## config.mk

```make
export PLATFORM = ihp-sg13g2
export DESIGN_NAME = network_interface
export DESIGN_NICKNAME = d
export VERILOG_FILES = /design/src/rtl/network_interface.sv
export SDC_FILE = /design/constraint.sdc
export NUM_CORES = 1
export LEC_CHECK = 0
export BUFFER_PORTS_ARGS = -buffer_cell sg13g2_buf_2
export CAP_MARGIN = 20
export CORE_MARGIN = 24
export CORE_UTILIZATION = 50
export CTS_CLUSTER_SIZE = 7
export DETAILED_ROUTE_END_ITERATION = 10
export MAX_ROUTING_LAYER = Metal4
export PLACE_DENSITY = 0.74
export SYNTH_ARGS = -nofsm -noshare
export SYNTH_HDL_FRONTEND = slang
export SYNTH_SLANG_ARGS = --single-unit
export TNS_END_PERCENT = 20
```

## constraint.sdc

```tcl
create_clock -name clk -period 1.2 [get_ports clk]
set_clock_uncertainty 0.05 [all_clocks]
set_input_delay 0.06 -clock clk [delete_from_list [all_inputs] [get_ports clk]]
set_output_delay 0.06 -clock clk [all_outputs]
set_load 0.005 [all_outputs]
```

## src/rtl/network_interface.sv

```systemverilog
// Network interface between a local PE and a router port: credit-controlled
// injection FIFO toward the router, ejection FIFO with credit return toward it.
module network_interface #(
  parameter int FLIT_W    = 20,
  parameter int CREDITS   = 4,
  parameter int INJ_DEPTH = 8,
  parameter int EJ_DEPTH  = 4
) (
  input  logic                         clk,
  input  logic                         RST,
  input  logic [FLIT_W-1:0]            inj_data,
  input  logic                         inj_valid,
  output logic                         inj_ready,
  output logic [FLIT_W-1:0]            o,
  output logic                         vo,
  input  logic                         ci,
  input  logic [FLIT_W-1:0]            in,
  input  logic                         vi,
  output logic                         co,
  output logic [FLIT_W-1:0]            ej_data,
  output logic                         ej_valid,
  input  logic                         ej_ready,
  output logic [$clog2(CREDITS+1)-1:0] credit_cnt,
  output logic [15:0]                  sent_cnt,
  output logic [15:0]                  recv_cnt,
  output logic [1:0]                   err
);

  localparam int CW  = $clog2(CREDITS + 1);
  localparam int IAW = $clog2(INJ_DEPTH);
  localparam int EAW = $clog2(EJ_DEPTH);

  // ---------------------------------------------------------------- injection
  logic [FLIT_W-1:0] inj_mem [INJ_DEPTH];
  logic [IAW-1:0]    inj_wptr, inj_rptr;
  logic [IAW:0]      inj_count;
  logic              running;
  logic              inj_push, send, inj_full, inj_empty;

  assign inj_full  = (inj_count == (IAW+1)'(INJ_DEPTH));
  assign inj_empty = (inj_count == '0);
  // Ready is held low during reset and rises on the first edge after release.
  assign inj_ready = running && !inj_full;
  assign inj_push  = inj_valid && inj_ready;
  assign send      = !inj_empty && (credit_cnt != '0);

  // NOTE: FIFO storage has no reset; occupancy counters alone define validity,
  // which keeps the array mappable onto plain RAM/flop arrays without reset.
  always_ff @(posedge clk) begin
    if (inj_push) inj_mem[inj_wptr] <= inj_data;
  end

  // NOTE: all state uses non-blocking assignment so every flop samples the
  // pre-edge values of its neighbours regardless of statement order.
  always_ff @(posedge clk or negedge RST) begin
    if (!RST) begin
      running   <= 1'b0;
      inj_wptr  <= '0;
      inj_rptr  <= '0;
      inj_count <= '0;
      o         <= '0;
      vo        <= 1'b0;
    end else begin
      running <= 1'b1;
      vo      <= send;
      if (inj_push) inj_wptr <= inj_wptr + IAW'(1);
      if (send) begin
        inj_rptr <= inj_rptr + IAW'(1);
        o        <= inj_mem[inj_rptr];
      end
      unique case ({inj_push, send})
        2'b10:   inj_count <= inj_count + (IAW+1)'(1);
        2'b01:   inj_count <= inj_count - (IAW+1)'(1);
        default: inj_count <= inj_count;
      endcase
    end
  end

  // ----------------------------------------------------------------- ejection
  logic [FLIT_W-1:0] ej_mem [EJ_DEPTH];
  logic [EAW-1:0]    ej_wptr, ej_rptr;
  logic [EAW:0]      ej_count;
  logic              ej_full, ej_pop, ej_write, ej_drop;

  assign ej_full  = (ej_count == (EAW+1)'(EJ_DEPTH));
  assign ej_valid = (ej_count != '0);
  assign ej_data  = ej_mem[ej_rptr];
  assign ej_pop   = ej_valid && ej_ready;
  // A full FIFO still accepts a write when the head leaves on the same edge.
  assign ej_write = vi && (!ej_full || ej_pop);
  assign ej_drop  = vi && ej_full && !ej_pop;

  always_ff @(posedge clk) begin
    if (ej_write) ej_mem[ej_wptr] <= in;
  end

  always_ff @(posedge clk or negedge RST) begin
    if (!RST) begin
      ej_wptr  <= '0;
      ej_rptr  <= '0;
      ej_count <= '0;
      co       <= 1'b0;
    end else begin
      co <= ej_pop;
      if (ej_write) ej_wptr <= ej_wptr + EAW'(1);
      if (ej_pop)   ej_rptr <= ej_rptr + EAW'(1);
      unique case ({ej_write, ej_pop})
        2'b10:   ej_count <= ej_count + (EAW+1)'(1);
        2'b01:   ej_count <= ej_count - (EAW+1)'(1);
        default: ej_count <= ej_count;
      endcase
    end
  end

  // ------------------------------------------------- credits, counters, errors
  always_ff @(posedge clk or negedge RST) begin
    if (!RST) begin
      credit_cnt <= CW'(CREDITS);
      sent_cnt   <= '0;
      recv_cnt   <= '0;
      err        <= '0;
    end else begin
      unique case ({send, ci})
        2'b10: credit_cnt <= credit_cnt - CW'(1);
        2'b01: begin
          if (credit_cnt == CW'(CREDITS)) err[0] <= 1'b1;
          else                            credit_cnt <= credit_cnt + CW'(1);
        end
        default: credit_cnt <= credit_cnt;
      endcase
      if (send)     sent_cnt <= sent_cnt + 16'd1;
      if (ej_write) recv_cnt <= recv_cnt + 16'd1;
      if (ej_drop)  err[1]   <= 1'b1;
    end
  end

endmodule

```

**After elaboration in Yosys (flattened, before gate mapping)**

Memory sizes are Yosys's and may differ from the RTL's. A register that Yosys moved wholly into a read port is not among the register bits.
Cells that the tools add are included.

- Logic and storage cells: 67
- Register bits after elaboration: 57
- RAM bits: 240
- Input bits: 46
- Memories kept: 2

- Equal/unequal tests: 10
- Add/sub/neg operators: 12
- Multiplexer cells: 8
- Reductions and logical operators: 21

Memories:

| memory | depth | bits a word | rd ports | clocked after memory_dff | wr ports | line | text |
|---|---|---|---|---|---|---|---|
| inj_mem | 8 | 20 | 1 | 1 | 1 | 34 | `logic [FLIT_W-1:0] inj_mem [INJ_DEPTH];` |
| ej_mem | 4 | 20 | 1 | 0 | 1 | 80 | `logic [FLIT_W-1:0] ej_mem [EJ_DEPTH];` |

Operators with widths:

| operator | number |
|---|---|
| 16-bit by 1-bit adder with 16-bit output, second input constant | 2 |
| 3-bit by 1-bit adder with 3-bit output, second input constant | 4 |
| 3-bit one-hot mux with 2 select lines | 2 |
| 4-bit one-hot mux with 2 select lines | 1 |
| 1-bit logical AND | 7 |
| 2-bit by 1-bit == test with 1-bit output, second input constant | 3 |
| 2-bit == test, second input constant | 3 |
| 3-bit == test, second input constant | 2 |
| 2-bit nonzero test | 3 |
| 3-bit nonzero test | 2 |
| 3-bit by 1-bit subtractor with 3-bit output, second input constant | 2 |
| 1-bit logical NOT | 5 |
| 2-bit by 1-bit adder with 2-bit output, second input constant | 2 |
| 4-bit by 1-bit adder with 4-bit output, second input constant | 1 |
| 4-bit == test, second input constant | 1 |
| 4-bit logical NOT | 1 |
| 1-bit two-way mux | 4 |
| 2-bit AND reduction | 2 |
| 4-bit by 1-bit subtractor with 4-bit output, second input constant | 1 |
| 3-bit two-way mux | 1 |
| 2-bit inequality test, second input constant | 1 |
| 1-bit logical OR | 1 |

**Longest topological paths before layout**

- Depth after elaboration: 6
- Mapped depth: 8
- Mapped depth without buffers: 6

**Worst setup path before layout**

Ideal clock, no wire load.

- Path type: reg-to-reg
- Start point: register inj_count[0]
- End point: memory inj_mem[6][0]
- Arrival time: 1036 ps
- Stages on the path, launching flop included: 8
- Buffers on the path: 2
- Data required time: 1028 ps
- Path slack: -8 ps
- Period minus slack after synthesis: 1208 ps
- Cell sequence: dfrbpq_1 > buf_8 > nor3_2 > a21oi_2 > nor2b_2 > and3_1 > buf_8 > mux2_1

- Word-level cells in the longest chain between the ends: 6

Ends and longest elaborated chain:

| what | line | text |
|---|---|---|
| start: declaration | 36 | `logic [IAW:0] inj_count;` |
| start signal: assignment | 72 | `2'b10: inj_count <= inj_count + (IAW+1)'(1);` |
| start signal: assignment | 73 | `2'b01: inj_count <= inj_count - (IAW+1)'(1);` |
| start signal: assignment | 74 | `default: inj_count <= inj_count;` |
| 4-bit == test | 40 | `assign inj_full = (inj_count == (IAW+1)'(INJ_DEPTH));` |
| 1-bit logical NOT | 43 | `assign inj_ready = running && !inj_full;` |
| 1-bit logical AND | 43 |  |
| 1-bit logical AND | 44 | `assign inj_push = inj_valid && inj_ready;` |
| 1-bit two-way mux | 50 | `if (inj_push) inj_mem[inj_wptr] <= inj_data;` |
| 1-bit two-way mux (implied by the code) | 50 |  |
| end: declaration | 34 |  |

Every way passes these cells.

**Final worst setup path**

- Start point: register inj_count[2]
- End point: memory inj_mem[3][13]

The elaborated chain is that of the path after synthesis.

==> results.md <==
Run status:
- The run finished, with violations left.
- The final reports fail on setup timing.

Layout:
- The net count reported at finish is 1,584.
- The area growth from synthesis to layout is 29.1%.
- The repair_antennas step left the layout with diodes totalling 0.
- After the flow finishes, the layout carries non-filler instances totaling between 1,500 and 2,000.
- The fraction of final layout cells sized beyond drive strength 1 is ~19%.
- In the layout the commonest cells are sg13g2_dfrbpq_1 (311), sg13g2_mux2_1 (241), sg13g2_tiehi (241), sg13g2_buf_2 (143), sg13g2_buf_1 (86).
- The commonest non-fill, non-tap cell in the layout is sg13g2_dfrbpq_1.
- For this run, the share of the core covered by cells in the final layout is between 60% and 70%.
- Summing all multi-input logic gate instances after layout gives 9470 um^2.
- The filler cells instantiated in the layout total between 2,000 and 2,500.
- Registers take roughly 16,000 um^2.

Clocking:
- TritonCTS built the clock tree.
- Clock-pin slew was measured on the worst setup and hold paths at ~0.020 ns.
- The tree is rooted in a sg13g2_buf_8.
- The later-pin clock latency in the skew report is 0.32 ns.
- The clock sink total is 317.
- The number of clock buffers added by TritonCTS is 55.
- The longest clock path from root to sink contains 3 buffers.
- The level count of the clock H-tree is 3.

Floorplanning:
- The total I/O pin count is 127.
- Once the floorplan was initialized, standard cells occupied 51.1% of the core.
- The flow inserted 0 tap cells.
- The floorplan step set the die width to roughly 280 um.
- The die covers between 70,000 and 80,000 um^2.
- The initialized floorplan defines just under 60 standard-cell rows.
- The die height is about 280 um.
- The core region is roughly 51,000 um^2.

Routing:
- The wire length per cell after detailed routing is 29.6 um.
- The Metal4 routed wirelength is 586 um.
- After detailed routing, the Metal3 layer carries 19.8 mm of wire.
- In the final routing, the length of wire on Metal2 measures about 25 mm.
- The first TritonRoute pass finished after 4 iterations.
- The detailed-route via count is ~8,700.
- The final wirelength is about 46 mm.
- In the routed design, unresolved DRC markers number 0.
- After the first detailed-routing iteration, the DRC count stood at 443.
- In the routed layout, each cell is associated on average with a via count of approximately 5.7.
- The post-route antenna net violation count is 0.
- The highest layer touched by signal routing is Metal4.

Worst setup path:
- STA classifies the critical path endpoint as a register.
- In this design, the stage delay of the slowest critical-path cell is 0.20 ns.
- The category of the worst setup path launch point is a register.
- The worst setup path is of the reg2reg kind.
- STA puts the critical path data arrival time at about 1.4 ns.
- The required time reported for the critical path endpoint is between 1 and 1.5 ns.
- By instance count, the cell type seen most on the critical path is sg13g2_buf_2.
- Traced cell by cell, the critical path runs through nor3_2, a21oi_2, buf_2, nand3_1, nor2_2, buf_2, buf_8, mux2_1.
- The maximum fanout count along the critical path is 6.
- The slowest stage of the critical path belongs to the cell sg13g2_dfrbpq_2.

Yosys:
- The number of different library cells in the post-synthesis netlist is 34.
- The average instance in the mapped netlist occupies approximately 26 um^2.
- Sequential elements use between 60 and 70% of the synthesized area.
- The combined area of all synthesized cells is 25,900 um^2.
- The most used flip-flop cell after synthesis is sg13g2_dfrbpq_1.
- The count of mapped cells out of synthesis is approximately 990.
- The number of synthesized register bits is 317.
- The count of yosys warnings during synthesis is 1.

Placement:
- Including well taps, the total number of placed cells is ~1,400.
- The global placement routability congestion is around 0.66.
- The wire-length estimate of the detail-placed layout is about 34 mm.
- The pre-CTS setup slack is -0.126 ns.
- The quantity of I/O buffers inserted on ports is 126.

Worst hold path:
- In this run the worst hold path is classified as in2reg.

STA:
- Headroom to the max-slew limit came out at approximately 88%.
- The max-fanout violation count was 0.
- The number of hold-slack violations in the final timing report is 0.
- Of the available clock period, the critical path in the final layout requires 106%.
- Setup repair after global routing could not meet its margin everywhere.
- The setup slack after layout is -0.0773 ns.
- The fmax is about 800 MHz.
- The number of slew-limit violations in the final report is 0.
- Setup violations remaining at the end of the flow were counted as 46.
- The transition at the pin with the smallest max-transition slack is roughly 0.29 ns.
- On the final layout, the worst hold slack is approximately 0.038 ns.
- The final setup TNS is -1.33 ns.
- The minimum clock period after layout is about 1.3 ns.

Global route:
- The initial antenna violation count is 0.
- The largest net degree at the start of global routing is 9.
- The overflow left after global routing is 0.
- The via count of the first global-routing pass was ~9,500.
- For this run, the total global-route usage over all layers was measured as 10.6%.
- The first global-routing pass estimated a little under 70 mm of wire.

Run:
- Across the run, the number of max-cap violations was 0.

Power and ir drop:
- Dividing total power by cell area gives a power density of 1330 nW/um^2.
- The analysis attributes to cell leakage a power of ~1400 nW.
- VDD sags by at most ~0.022 V.
-- cells by family (layout without fill, tap and decap cells) --
| family | after synthesis | count (layout) | share of synthesized area, % |
|---|---|---|---|
| AOI/OAI and AO/OA | 73 | 73 | 2.65 |
| xor gates and xnor gates | 46 | 46 | 2.58 |
| buffers and inverters | 100 | 407 | 3.63 |
| DFF | 317 | 317 | 60.0 |
| muxes | 301 | 301 | 25.7 |
| other | 1 | 241 | 0.0281 |
| and+or+nand+nor | 154 | 154 | 5.32 |
-- synthesized netlist by cell type, drive strengths merged, types with 3 or more instances --
| master | number | area [um^2] |
|---|---|---|
| nor2 | 20 | 145 |
| mux2 | 241 | 4370 |
| xnor2 | 30 | 435 |
| nor4 | 4 | 54.4 |
| nand3 | 16 | 145 |
| and3 | 4 | 50.8 |
| buf | 88 | 869 |
| nand2 | 44 | 323 |
| nand2b | 4 | 36.3 |
| xor2 | 16 | 232 |
| and2 | 3 | 27.2 |
| nand4 | 9 | 98.0 |
| a21o | 4 | 50.8 |
| o21ai | 28 | 254 |
| nor3 | 17 | 161 |
| inv | 12 | 70.8 |
| a21oi | 39 | 359 |
| and4 | 4 | 58.1 |
| nor2b | 26 | 243 |
| dfrbpq | 317 | 15500 |
| mux4 | 60 | 2290 |
-- sequential cells by signal, indices dropped and copies added, names as in the netlist --
| signal | flops |
|---|---|
| vo | 1 |
| ej_wptr | 2 |
| co | 1 |
| err | 2 |
| inj_mem | 160 |
| ej_count | 3 |
| sent_cnt | 16 |
| recv_cnt | 16 |
| inj_count | 4 |
| inj_rptr | 3 |
| credit_cnt | 3 |
| o | 20 |
| ej_rptr | 2 |
| inj_wptr | 3 |
| running | 1 |
| ej_mem | 80 |
-- where the power goes --
group / total, mW / internal [mW] / switching (mW)
Clock: 9.57 / 6.44 / 3.12
Combinational: 12.2 / 7.64 / 4.53
Sequential: 22.7 / 20.9 / 1.78
Total: 44.5 / 35.0 / 9.43
-- routing by layer --
metal | track usage (%) | vias to the layer above
Metal5 | - | -
Metal1 | - | 4719
Metal2 | 19.3 | 3950
Metal4 | 0.0394 | 0
Metal3 | 12.2 | 73
-- timing repair --
| action | in CTS | in global routing |
|---|---|---|
| pin swaps | 2 | 4 |
| setup buffers | 3 | 9 |
| gates resized for setup | 18 | 45 |
| setup endpoints to repair | 142 | 243 |
| hold buffers | 42 | 1 |
| hold endpoints to repair | 247 | 8 |
-- path summary, 6_finish.rpt --
path,start,endpoint,slack (ns),cells past startpoint
max,inj_count[2]$_DFFE_PN0P_,inj_mem[3][13]$_DFFE_PP_,-0.08,8
min,ej_ready,ej_count[1]$_DFFE_PN0P_,0.04,4
max reg2reg,inj_count[2]$_DFFE_PN0P_,inj_mem[3][13]$_DFFE_PP_,-0.08,8
min reg2reg,recv_cnt[15]$_DFFE_PN0P_,recv_cnt[15]$_DFFE_PN0P_,0.22,1
max in group asynchronous,RST,inj_rptr[1]$_DFFE_PN0P_,0.36,4
min in group asynchronous,RST,credit_cnt[2]$_DFFE_PN1P_,0.35,2
-- area by class of cell --
class	instances	share of cell area, %
multi-input combinational	574	28.4
timing repair buffer	337	12.4
tie	241	5.24
sequential	317	46.5
inverter	12	0.217
clock buffer	58	7.29
-- per-stage QoR --
stage / cell area, um^2 / total power, mW
final: 33400 / 44.5
after global routing: 33400 / 46.3
after detailed placement: 29700 / 34.5
after floorplan: 27600 / 30.3
after global placement: 29700 / 34.2
after CTS: 33000 / 44.4
-- worst max-delay path: cells and delay by family, from the launching register on --
family,cells,cell delay [ns]
multiplexers,1,0.16
AND/OR/NAND/NOR,3,0.30
buffers and inverters,3,0.34
flip-flops,1,0.20
AO/OA/AOI/OAI,1,0.13
Note: power is estimated with default switching activity, not from simulation.
